## config.mk

```make
export PLATFORM = ihp-sg13g2
export DESIGN_NAME = result_broadcaster
export DESIGN_NICKNAME = d
export VERILOG_FILES = /design/src/rtl/ppc_types_pkg.sv /design/src/rtl/result_broadcaster_fifo.sv /design/src/rtl/result_broadcaster.sv
export SDC_FILE = /design/constraint.sdc
export NUM_CORES = 1
export LEC_CHECK = 0
export BUFFER_PORTS_ARGS = -buffer_cell sg13g2_buf_2
export CAP_MARGIN = 5
export CORE_ASPECT_RATIO = 2
export CORE_MARGIN = 20
export CORE_UTILIZATION = 56
export CTS_BUF_LIST = sg13g2_buf_2 sg13g2_buf_4 sg13g2_buf_8
export DETAILED_ROUTE_END_ITERATION = 10
export HOLD_SLACK_MARGIN = 0.08
export PLACE_DENSITY = 0.79
export RECOVER_POWER = 25
export SLEW_MARGIN = 30
export SYNTH_ARGS = -nofsm -noshare
export SYNTH_HDL_FRONTEND = slang
export SYNTH_HIERARCHICAL = 1
export SYNTH_SLANG_ARGS = --single-unit
```

## constraint.sdc

```tcl
create_clock -name clk -period 1.7 [get_ports clk]
set_input_delay 0.17 -clock clk [delete_from_list [all_inputs] [get_ports clk]]
set_output_delay 0.17 -clock clk [all_outputs]
set_load 0.01 [all_outputs]
```

## src/rtl/ppc_types_pkg.sv

```systemverilog
// Shared processor-wide types and constants used by the result broadcaster.
package ppc_types;

    localparam int unsigned CDB_DATA_WIDTH = 32;

    typedef logic [CDB_DATA_WIDTH-1:0] cdb_data_t;

    // Index width that stays at least one bit wide for single-entry sets.
    function automatic int unsigned index_width(input int unsigned n);
        return (n > 1) ? $clog2(n) : 1;
    endfunction

endpackage

```

## src/rtl/result_broadcaster_fifo.sv

```systemverilog
// result_fifo: single-clock circular buffer with push, pop, occupancy count and empty flag.
module result_fifo
    import ppc_types::*;
#(
    parameter int unsigned DEPTH = 2,
    parameter int unsigned WIDTH = 37
) (
    input  logic                       clk,
    input  logic                       rst,
    input  logic                       push,
    input  logic                       pop,
    input  logic [WIDTH-1:0]           wdata,
    output logic [WIDTH-1:0]           rdata,
    output logic [$clog2(DEPTH+1)-1:0] count,
    output logic                       empty
);

    localparam int unsigned PTR_W = index_width(DEPTH);
    localparam int unsigned CNT_W = $clog2(DEPTH + 1);

    logic [WIDTH-1:0] mem [DEPTH];
    logic [PTR_W-1:0] wr_ptr;
    logic [PTR_W-1:0] rd_ptr;
    logic             full;
    logic             do_push;
    logic             do_pop;

    // A full buffer refuses pushes even when it is popped in the same cycle.
    assign full    = (count == CNT_W'(DEPTH));
    assign empty   = (count == '0);
    assign do_push = push && !full;
    assign do_pop  = pop && !empty;
    assign rdata   = mem[rd_ptr];

    always_ff @(posedge clk) begin
        if (do_push) begin
            mem[wr_ptr] <= wdata;
        end
    end

    always_ff @(posedge clk) begin
        if (rst) begin
            wr_ptr <= '0;
            rd_ptr <= '0;
            count  <= '0;
        end else begin
            if (do_push) begin
                wr_ptr <= (wr_ptr == PTR_W'(DEPTH - 1)) ? '0 : wr_ptr + PTR_W'(1);
            end
            if (do_pop) begin
                rd_ptr <= (rd_ptr == PTR_W'(DEPTH - 1)) ? '0 : rd_ptr + PTR_W'(1);
            end
            unique case ({do_push, do_pop})
                2'b10:   count <= count + CNT_W'(1);
                2'b01:   count <= count - CNT_W'(1);
                default: count <= count;
            endcase
        end
    end

endmodule

```

## src/rtl/result_broadcaster.sv

```systemverilog
// Common-data-bus transmitter: per-unit result FIFOs, round-robin arbitration, one broadcast per cycle.
// CDB_OUTPUT_REG_EN adds a register stage on the cdb_* outputs.
module result_broadcaster
    import ppc_types::*;
#(
    parameter int unsigned UNITS       = 4,
    parameter int unsigned FIFO_DEPTH  = 2,
    parameter int unsigned RS_ID_WIDTH = 5
) (
    input  logic                                    clk,
    input  logic                                    rst,
    input  logic [UNITS-1:0]                        result_valid,
    output logic [UNITS-1:0]                        result_ready,
    input  logic [UNITS-1:0][RS_ID_WIDTH-1:0]       result_rs_id,
    input  logic [UNITS-1:0][CDB_DATA_WIDTH-1:0]    result_value,
    output logic                                    cdb_valid,
    output logic [RS_ID_WIDTH-1:0]                  cdb_rs_id,
    output logic [CDB_DATA_WIDTH-1:0]               cdb_value,
    output logic [index_width(UNITS)-1:0]           cdb_unit
);

    localparam int unsigned UNIT_W = index_width(UNITS);
    localparam int unsigned CNT_W  = $clog2(FIFO_DEPTH + 1);

    typedef struct packed {
        logic [RS_ID_WIDTH-1:0] rs_id;
        cdb_data_t              value;
    } entry_t;

    localparam int unsigned ENTRY_W = $bits(entry_t);

    logic [ENTRY_W-1:0] head [UNITS];
    logic [CNT_W-1:0]   count [UNITS];
    logic [UNITS-1:0]   empty;
    logic [UNITS-1:0]   pop;

    logic               win_valid;
    logic [UNIT_W-1:0]  win_unit;
    entry_t             win_entry;
    logic [UNIT_W-1:0]  rr_ptr;

    logic                      cdb_valid_c;
    logic [RS_ID_WIDTH-1:0]    cdb_rs_id_c;
    logic [CDB_DATA_WIDTH-1:0] cdb_value_c;
    logic [UNIT_W-1:0]         cdb_unit_c;

    for (genvar k = 0; k < int'(UNITS); k++) begin : g_unit
        entry_t wentry;

        assign wentry.rs_id    = result_rs_id[k];
        assign wentry.value    = result_value[k];
        assign result_ready[k] = (count[k] != CNT_W'(FIFO_DEPTH));

        result_fifo #(
            .DEPTH (FIFO_DEPTH),
            .WIDTH (ENTRY_W)
        ) u_fifo (
            .clk   (clk),
            .rst   (rst),
            .push  (result_valid[k]),
            .pop   (pop[k]),
            .wdata (wentry),
            .rdata (head[k]),
            .count (count[k]),
            .empty (empty[k])
        );
    end

    // Round-robin search starting at rr_ptr; first non-empty FIFO wins.
    always_comb begin
        int unsigned idx;
        idx       = 0;
        win_valid = 1'b0;
        win_unit  = '0;
        for (int unsigned i = 0; i < UNITS; i++) begin
            idx = (32'(rr_ptr) + i) % UNITS;
            if (!win_valid && !empty[idx]) begin
                win_valid = 1'b1;
                win_unit  = UNIT_W'(idx);
            end
        end
    end

    always_comb begin
        pop = '0;
        if (win_valid) begin
            pop[win_unit] = 1'b1;
        end
    end

    assign win_entry = entry_t'(head[win_unit]);

    always_ff @(posedge clk) begin
        if (rst) begin
            rr_ptr <= '0;
        end else if (win_valid) begin
            rr_ptr <= (win_unit == UNIT_W'(UNITS - 1)) ? '0 : win_unit + UNIT_W'(1);
        end
    end

    // Idle bus drives zeros on every payload field.
    always_comb begin
        cdb_valid_c = win_valid;
        cdb_rs_id_c = '0;
        cdb_value_c = '0;
        cdb_unit_c  = '0;
        if (win_valid) begin
            cdb_rs_id_c = win_entry.rs_id;
            cdb_value_c = win_entry.value;
            cdb_unit_c  = win_unit;
        end
    end

`ifdef CDB_OUTPUT_REG_EN
    always_ff @(posedge clk) begin
        if (rst) begin
            cdb_valid <= 1'b0;
            cdb_rs_id <= '0;
            cdb_value <= '0;
            cdb_unit  <= '0;
        end else begin
            cdb_valid <= cdb_valid_c;
            cdb_rs_id <= cdb_rs_id_c;
            cdb_value <= cdb_value_c;
            cdb_unit  <= cdb_unit_c;
        end
    end
`else
    assign cdb_valid = cdb_valid_c;
    assign cdb_rs_id = cdb_rs_id_c;
    assign cdb_value = cdb_value_c;
    assign cdb_unit  = cdb_unit_c;
`endif

endmodule

```

==> flow_summary.ini, run 1 <==
[routing]
post_drt_wl_per_cell_um = 31.30
drt_iter0_drc = 696
viasPerCell = 5.779
ant_nets = 0
wl_metal2_um = 36480
drc_errors = 0
metal3_length_um = 22750
dr.pass1.iters = 5
totalWireLength_um = 61540
top_layer = Metal4
route.metal4.wl_um = 2302
vias = 11361

[sta]
drv_fanout = 0
layout_min_cycle_time_ps = 1856
slew_headroom_pct = 82.94
max_slew.worst_pin.slew_ps = 427.8
skew_ps = 7.079
slew_viol_final = 0
final.period_utilization_pct = 109.2
finalSetupViolations = 37
setup_slack_ps = -155.7
finalHoldViolations = 0
rsz0062_at_grt = yes
maxClockFrequency_mhz = 538.9

[worst_setup_path]
path_max_fanout = 7
max_stage_delay_ps = 250
critPathLaunchType = flop
crit_family = simple AND/OR/NAND/NOR gates
crit_arrival_ps = 1690
path_cells = nor2_2 -> nor2b_2 -> or4_1 -> nand2_2 -> buf_8 -> buf_16 -> mux2_2 -> a21o_1 -> buf_2
crit_slowest_cell = or4_1
path_class = reg2out
cp.depth = 9
crit_start = g_unit[2].u_fifo/count[0]
crit_path_end = cdb_value[9]
reg2reg_depth = 13
r2r_slack_ps = 60
r2r-end = g_unit[0].u_fifo/count[1]
worst-path-buf-inv = 3
end_kind = primary output
worstPathRequired_ps = 1530
reg2reg_from = g_unit[2].u_fifo/count[0]

[logic_synthesis]
yosysUniqueCellTypes = 31
synth-seq-area-share_pct = 54.02
yosys-top-cells-count = 457 x mux2_1, 318 x dfrbpq_1, 49 x o21ai_1
synth_area_leaders = dfrbpq_1 54%, mux2_1 29%, buf_16 2.2%
synth_most_common_cell = mux2_1
yosys.area.top_type = dfrbpq_1
synth_area_um2 = 28840
synth-main-ff-cell = dfrbpq_1
yosysTopAreaCellShare_pct = 54.02
ys_warn_count = 7
synth_seq_cells = 318
syn_area_per_cell_um2 = 24.90
netlist_instances = 1158

[clocking]
clock_sinks = 318
clock_latency_ps = 300
htree_num_levels = 3
cts_max_path_buffers = 3
root_buffer = buf_8
cts_buffers = 49
cts_tree = built
clkTransAtPathRegs_ps = 30

[outcome]
failed_checks = setup timing
status = complete, but fails checks

[placed_design]
pre_cts_slack_ps = -297.5
detailed_place_hpwl_um = 47260
gp_congestion = 0.5462
numPortBuffers = 197

[global_route]
antenna_found_initial = 0
grt_pass1_wl_um = 89450
overflow = 0
grt_pass1_vias = 11900
grt_max_degree = 9
track_usage_pct = 10.99

[cells_and_area]
final_nets = 2121
syn_to_final_growth_pct = 29.36
fill_cells = 1965
num_antenna_cells = 0
layout-drive-gt1-share_pct = 21.77

[hold_path]
min_path_type = in2reg

[floorplanning]
num_rows = 84
coreArea_um2 = 50750
die_w_um = 200.5
die_h_um = 360.9
io_pins = 198
taps = 0
dieArea_um2 = 72350
initial_core_util_pct = 56.82

[power]
finalPower_mw = 33.19
p_per_area_nw_per_um2 = 889.7
p_leak_nw = 1177
ir_drop_mv = 15.85

[run]
maxCapViolations = 0
## power breakdown
part	switching [mW]	internal, mW
Combinational	6.17	7.95
Clock	1.82	2.13
Sequential	1.05	14.1
Total	9.04	24.1
## cell type report
type	instances	area (µm²)	area share (%)
Sequential cell	318	15590	41.79
Timing Repair Buffer	522	6461	17.32
Clock inverter	1	7.258	0.01945
Tie cell	318	2308	6.186
Multi-Input combinational cell	753	11760	31.52
Clock buffer	49	1156	3.098
Inverter	5	27.22	0.07295
## cell families after synthesis
family / count (synthesis) / synth area share (%)
other: 5 / 0.1258
AOI/OAI and AO/OA: 145 / 5.455
DFF: 318 / 54.02
and+or+nand+nor: 118 / 3.913
xor gates and xnor gates: 5 / 0.2517
muxes: 485 / 30.69
buffers and inverters: 82 / 5.549
## sequential cells by signal (all words and copies together) (netlist names), named ones only
signal	count
g_unit.u_fifo/rd_ptr	4
g_unit.u_fifo/count	8
g_unit.u_fifo/wr_ptr	4
g_unit.u_fifo/mem	296
rr_ptr	2
## what timing repair did
action	in CTS	in global routing
endpoints found under the setup margin	37	41
resized for setup	72	62
hold buffers	149	0
pin swaps	28	33
hold endpoints to repair	296	0
setup buffers	18	22
## worst reg2reg max path, stage by stage, from the launching register on
cell	delay (ps)
dfrbpq_1	180
nor2_2	110
buf_1	120
o21ai_1	100
a21oi_2	100
o21ai_1	110
buf_1	90
buf_2	80
buf_8	90
buf_1	90
nor2_2	120
nand2b_1	110
nand3_1	110
a21oi_1	90
## routing by layer
| layer | vias to the layer above | track usage [%] |
|---|---|---|
| Metal1 | 5750 | - |
| Metal2 | 5296 | 30.73 |
| Metal3 | 315 | 14.35 |
| Metal4 | 0 | 0.5012 |
| Metal5 | - | 0 |
## how the worst min path moves through the flow
stage                                     start                           to  slack, ps  cells after the start
floorplan                                   rst    g_unit[0].u_fifo/count[0]        220                      1
global placement    g_unit[2].u_fifo/mem[0][26]  g_unit[2].u_fifo/mem[0][26]        310                      1
detailed placement   g_unit[3].u_fifo/mem[0][8]   g_unit[3].u_fifo/mem[0][8]        310                      1
CTS                             result_valid[3]      g_unit[3].u_fifo/wr_ptr         90                      3
global route                    result_valid[2]      g_unit[2].u_fifo/wr_ptr         90                      3
finish                          result_valid[3]      g_unit[3].u_fifo/wr_ptr        120                      3
## metrics by stage
| stage | cells | utilization [%] | hold WS (ps) | TNS [ps] | instance area [µm²] |
|---|---|---|---|---|---|
| 6_report | 1966 | 73.51 | 117.0 | -3557 | 37310 |
| 2_1_floorplan | 1471 | - | 222.7 | 0 | 31110 |
| 5_1_grt | 1966 | 73.51 | 88.07 | -8804 | 37310 |
| 3_3_place_gp | 1729 | 64.19 | 307.8 | 0 | 32580 |
| 3_5_place_dp | 1731 | 64.21 | 309.3 | -2074 | 32590 |
| 4_1_cts | 1945 | 72.30 | 86.77 | -2972 | 36690 |
## cell usage in the layout (no fill, tap or decap), types with 5 or more instances in the layout
| cell | instances |
|---|---|
| a21oi_2 | 33 |
| mux2_1 | 450 |
| nor2_1 | 13 |
| o21ai_1 | 49 |
| mux2_2 | 35 |
| nand2b_1 | 14 |
| a21oi_1 | 22 |
| dfrbpq_2 | 6 |
| buf_8 | 76 |
| buf_1 | 91 |
| buf_2 | 235 |
| buf_16 | 10 |
| nor2b_1 | 6 |
| nand3b_1 | 8 |
| inv_1 | 5 |
| dfrbpq_1 | 312 |
| and2_1 | 5 |
| buf_4 | 10 |
| dlygate4sd3_1 | 149 |
| tiehi | 318 |
| nor2_2 | 7 |
| nand3_1 | 46 |
| a21o_1 | 41 |
(Power assumes the default switching activity.)
==> run 2: changes to the inputs <==
clock period = 2 ns   (was 1.7 ns; I/O delays follow)
==> flow_summary.ini, run 2 (synthesized netlist as in run 1, its figures left out) <==
[outcome]
status = completed

[routing]
wl_metal2_um = 34820
post_drt_wl_per_cell_um = 30.64
metal3_length_um = 22520
vias = 10923
drt_iter0_drc = 615
route.metal4.wl_um = 1542
dr.pass1.iters = 4
drc_errors = 0
ant_nets = 0
viasPerCell = 5.680
totalWireLength_um = 58910

[cells_and_area]
final_cell_area_um2 = 36020
largest-register = g_unit.u_fifo/mem
syn_to_final_growth_pct = 24.88
largestRegisters = g_unit.u_fifo/mem (296), g_unit.u_fifo/count (8)
multiInputGateArea_um2 = 11630
utilization_pct = 70.96
num_antenna_cells = 0
final_common_cell = mux2_1
final_nets = 2078
layout-drive-gt1-share_pct = 18.46
seqCellArea_um2 = 15590
largest_register_ffs = 296
fill_cells = 2110
layout_common_cells = 454 x mux2_1, 318 x tiehi, 314 x dfrbpq_1, 218 x buf_2, 138 x dlygate4sd3_1

[placed_design]
detailed_place_hpwl_um = 46620
gp_congestion = 0.5489
pre_cts_slack_ps = 168.3
placed_area_um2 = 32370
numPortBuffers = 197

[worst_setup_path]
path_max_fanout = 8
worstPathRequired_ps = 1800
crit_arrival_ps = 1690
critPathLaunchType = flop
max_stage_delay_ps = 230
path_class = reg2out
end_kind = primary output
path_cells = nor2_2 -> nand2b_1 -> and4_2 -> buf_4 -> buf_4 -> o21ai_1 -> a21oi_1 -> a21o_1 -> buf_2
cpMostUsedCell = buf_4
crit_slowest_cell = and4_2

[power]
p_per_area_nw_per_um2 = 730.7
clkPwrFrac_pct = 12.7
power.internal_mw = 19.12
share_comb_of_total_power_pct = 38.5
p_leak_nw = 1216
ir_drop_mv = 25.86
p_sw_share_pct = 27.33
p_sw_mw = 7.192
seqPwrFrac_pct = 48.8

[sta]
rsz0062_at_grt = yes
drv_fanout = 0
slew_headroom_pct = 77.03
finalHoldViolations = 0
layout_min_cycle_time_ps = 1885
skew_ps = 13.45
final.period_utilization_pct = 94.26
setup_slack_ps = 114.7
max_slew.worst_pin.slew_ps = 575.9
maxClockFrequency_mhz = 530.4
finalSetupViolations = 0
slew_viol_final = 0

[floorplanning]
dieArea_um2 = 72350
coreArea_um2 = 50750
io_pins = 198
die_h_um = 360.9
initial_core_util_pct = 56.82
taps = 0
die_w_um = 200.5
num_rows = 84

[clocking]
clkTransAtPathRegs_ps = 30
cts_buffers = 49
cts_max_path_buffers = 3
clock_latency_ps = 310
cts_tree = built
htree_num_levels = 3
root_buffer = buf_8
clock_sinks = 318

[global_route]
grt_pass1_vias = 11338
grt_pass1_wl_um = 85490
grt_max_degree = 9
track_usage_pct = 10.49
overflow = 0
antenna_found_initial = 0

[run]
maxCapViolations = 0

[hold_path]
min_path_type = in2reg
-- run 2: cell types whose count changed in the layout (fill, tap and decap cells not counted), sizes merged --
cell         delta
buf            -32
dlygate4sd3    -11
-- run 2: timing repair --
action | in CTS | in global routing
pin swaps | 0 | 13
endpoints found under the setup margin | 38 | 38
cloned | 0 | 0
hold buffers | 93 | 45
setup buffers | 1 | 15
endpoints found under the hold margin | 145 | 70
gates resized for setup | 23 | 31
-- run 2: area by class of cell --
| cell class | count | share of cell area, % |
|---|---|---|
| Clock buffer | 49 | 3.209 |
| Clock inverter | 1 | 0.02015 |
| Inverter | 5 | 0.07557 |
| Multi-Input combinational cell | 753 | 32.28 |
| Sequential cell | 318 | 43.27 |
| Tie cell | 318 | 6.408 |
| Timing Repair Buffer | 479 | 14.73 |
-- run 2: metrics by stage --
step | TNS (ps) | cells | hold slack, ps | power, mW
2_1_floorplan | 0 | 1471 | 252.7 | 19.58
3_3_place_gp | 0 | 1719 | 307.5 | 22.13
3_5_place_dp | 0 | 1719 | 309.2 | 22.39
4_1_cts | 0 | 1863 | 80.03 | 25.98
5_1_grt | -20.92 | 1923 | 79.98 | 27.47
6_report | 0 | 1923 | 111.2 | 26.32
-- run 2: per-layer routing --
metal	up-vias	track usage (%)	share of wire, %
Metal1	5666	-	-
Metal2	5038	29.10	59
Metal3	215	14.09	38
Metal4	4	0.2148	2.6
Metal5	-	0	0.065
-- run 2: power groups by stage --
stage	clock network (mW)	registers, mW	logic, mW
2_1_floorplan	0	12.6	6.98
3_3_place_gp	0	12.8	9.31
3_5_place_dp	0	12.9	9.46
4_1_cts	3.38	12.9	9.73
5_1_grt	3.61	13.0	10.8
6_report	3.35	12.8	10.1
-- run 2: worst paths after layout --
path	from	to	slack, ps	depth (start not counted)
setup / recovery	g_unit[0].u_fifo/count[1]	cdb_value[5]	110	9
hold reg to reg	g_unit[0].u_fifo/mem[0][30]	g_unit[0].u_fifo/mem[0][30]	320	1
setup reg to reg	g_unit[2].u_fifo/count[0]	g_unit[2].u_fifo/mem[0][7]	250	6
hold / removal	result_value[21]	g_unit[0].u_fifo/mem[0][21]	110	2
-- run 2: worst max-delay path: cells and delay by family, from the launching register on --
family / cells / cell delay, ps
AO/OA/AOI/OAI: 3 / 360
buffers and inverters: 3 / 350
AND/OR/NAND/NOR: 3 / 440
flip-flops: 1 / 220
==> run 3: changes to the inputs <==
MAX_ROUTING_LAYER = Metal4   (was not set)
==> flow_summary.ini, run 3 (synthesized netlist as in run 1, its figures left out) <==
[outcome]
status = completed

[worst_setup_path]
max_stage_delay_ps = 230
cpMostUsedCell = buf_2
path_max_fanout = 8
crit_slowest_cell = dfrbpq_2
reg2reg_from = g_unit[2].u_fifo/count[0]
crit_start = g_unit[0].u_fifo/count[1]
path_cells = nor2_2 -> nand2b_1 -> and4_2 -> buf_4 -> buf_2 -> o21ai_1 -> a21oi_1 -> a21o_1 -> buf_2
end_kind = primary output
worstPathRequired_ps = 1800
path_class = reg2out
crit_arrival_ps = 1700
critPathLaunchType = flop

[clocking]
htree_num_levels = 3
clkTransAtPathRegs_ps = 40
clock_latency_ps = 310
cts_tree = built
cts_buffers = 49
cts_max_path_buffers = 3
root_buffer = buf_8
clock_sinks = 318

[sta]
drv_fanout = 0
rsz0062_at_grt = yes
maxClockFrequency_mhz = 527.2
slew_viol_final = 0
finalHoldViolations = 0
finalSetupViolations = 0
skew_ps = 13.66
final.period_utilization_pct = 94.85
layout_min_cycle_time_ps = 1897
slew_headroom_pct = 76.37
max_slew.worst_pin.slew_ps = 592.6

[routing]
viasPerCell = 5.678
post_drt_wl_per_cell_um = 30.63
totalWireLength_um = 58880
dr.pass1.iters = 4
vias = 10914
wl_metal2_um = 34610
drc_errors = 0
drt_iter0_drc = 520
route.metal4.wl_um = 1741
metal3_length_um = 22520
ant_nets = 0

[placed_design]
detailed_place_hpwl_um = 46620
place_inst = 1719
gp_congestion = 0.6844
numPortBuffers = 197

[power]
p_leak_nw = 1217
p_per_area_nw_per_um2 = 730.3
ir_drop_mv = 23.29
finalPower_mw = 26.29

[cells_and_area]
fill_cells = 2112
layout_common_cells = 454 x mux2_1, 318 x tiehi, 314 x dfrbpq_1, 220 x buf_2, 138 x dlygate4sd3_1
final_nets = 2077
layout-drive-gt1-share_pct = 18.52
num_antenna_cells = 0
syn_to_final_growth_pct = 24.81
final_common_cell = mux2_1
largestRegisters = g_unit.u_fifo/mem (296), g_unit.u_fifo/count (8)
largest_register_ffs = 296
layoutNonFillerInstCount = 1922
largest-register = g_unit.u_fifo/mem

[floorplanning]
coreArea_um2 = 50750
io_pins = 198
die_w_um = 200.5
die_h_um = 360.9
initial_core_util_pct = 56.82
num_rows = 84
taps = 0
dieArea_um2 = 72350

[global_route]
grt_pass1_vias = 11441
track_usage_pct = 14.44
antenna_found_initial = 0
grt_pass1_wl_um = 85690
grt_max_degree = 9
overflow = 0

[run]
maxCapViolations = 0

[hold_path]
min_path_type = in2reg
hp-start = result_value[17]
[run 3: cell types whose count changed in the layout (fill, tap and decap cells not counted), sizes merged]
cell  previous run  this run
buf            390       389
[run 3: report_power, final]
part	internal (mW)	switching [mW]
logic	5.33	4.77
clock network	1.81	1.54
registers	12.0	0.887
total	19.1	7.19
[run 3: final timing paths]
kind                                               endpoint  slack (ps)  cells after the start
worst max-delay path                           cdb_value[5]         100                      9
worst min-delay path            g_unit[0].u_fifo/mem[1][17]         110                      2
worst max register to register   g_unit[2].u_fifo/mem[0][6]         230                      6
worst min register to register   g_unit[1].u_fifo/mem[0][4]         320                      1
[run 3: area by class of cell]
cell class / count / area (µm²) / share of cell area, %
clock buffers: 49 / 1156 / 3.211
clock inverters: 1 / 7.258 / 0.02016
inverters: 5 / 27.22 / 0.07561
multi-input cells: 753 / 11630 / 32.32
flip-flops and latches: 318 / 15590 / 43.30
tie cells: 318 / 2308 / 6.412
repair buffers: 478 / 5278 / 14.66
[run 3: metrics by stage]
step / worst slack, ps / cell area, µm² / util (%) / hold slack (ps) / TNS, ps
floorplan: 547.9 / 31110 / - / 252.7 / 0
global placement: 178.0 / 32370 / 63.78 / 307.5 / 0
detailed placement: 168.3 / 32370 / 63.78 / 309.2 / 0
CTS: 9.472 / 35120 / 69.20 / 80.03 / 0
global route: -21.38 / 35990 / 70.92 / 79.98 / -46.32
finish: 103.1 / 35990 / 70.92 / 111.2 / 0
[run 3: worst max-delay path, delay by kind of cell (launching register included)]
kind / cells / cell delay, ps
simple gates: 3 / 440
compound gates: 3 / 370
flops: 1 / 230
buf+inv: 3 / 360
[run 3: layer usage]
metal	up-vias	share of wire, %	global-route usage (%)
Metal3	189	38	14.10
Metal2	5066	59	28.89
Metal1	5659	-	-
Metal4	0	3.0	0.4057
Metal5	-	0	-
[run 3: timing repair]
action                                 4_1_cts  5_1_grt
setup endpoints to repair                   38       38
setup buffers                                1       14
endpoints found under the hold margin      145       70
pin swaps                                    0       15
resized for setup                           23       29
hold buffers                                93       45
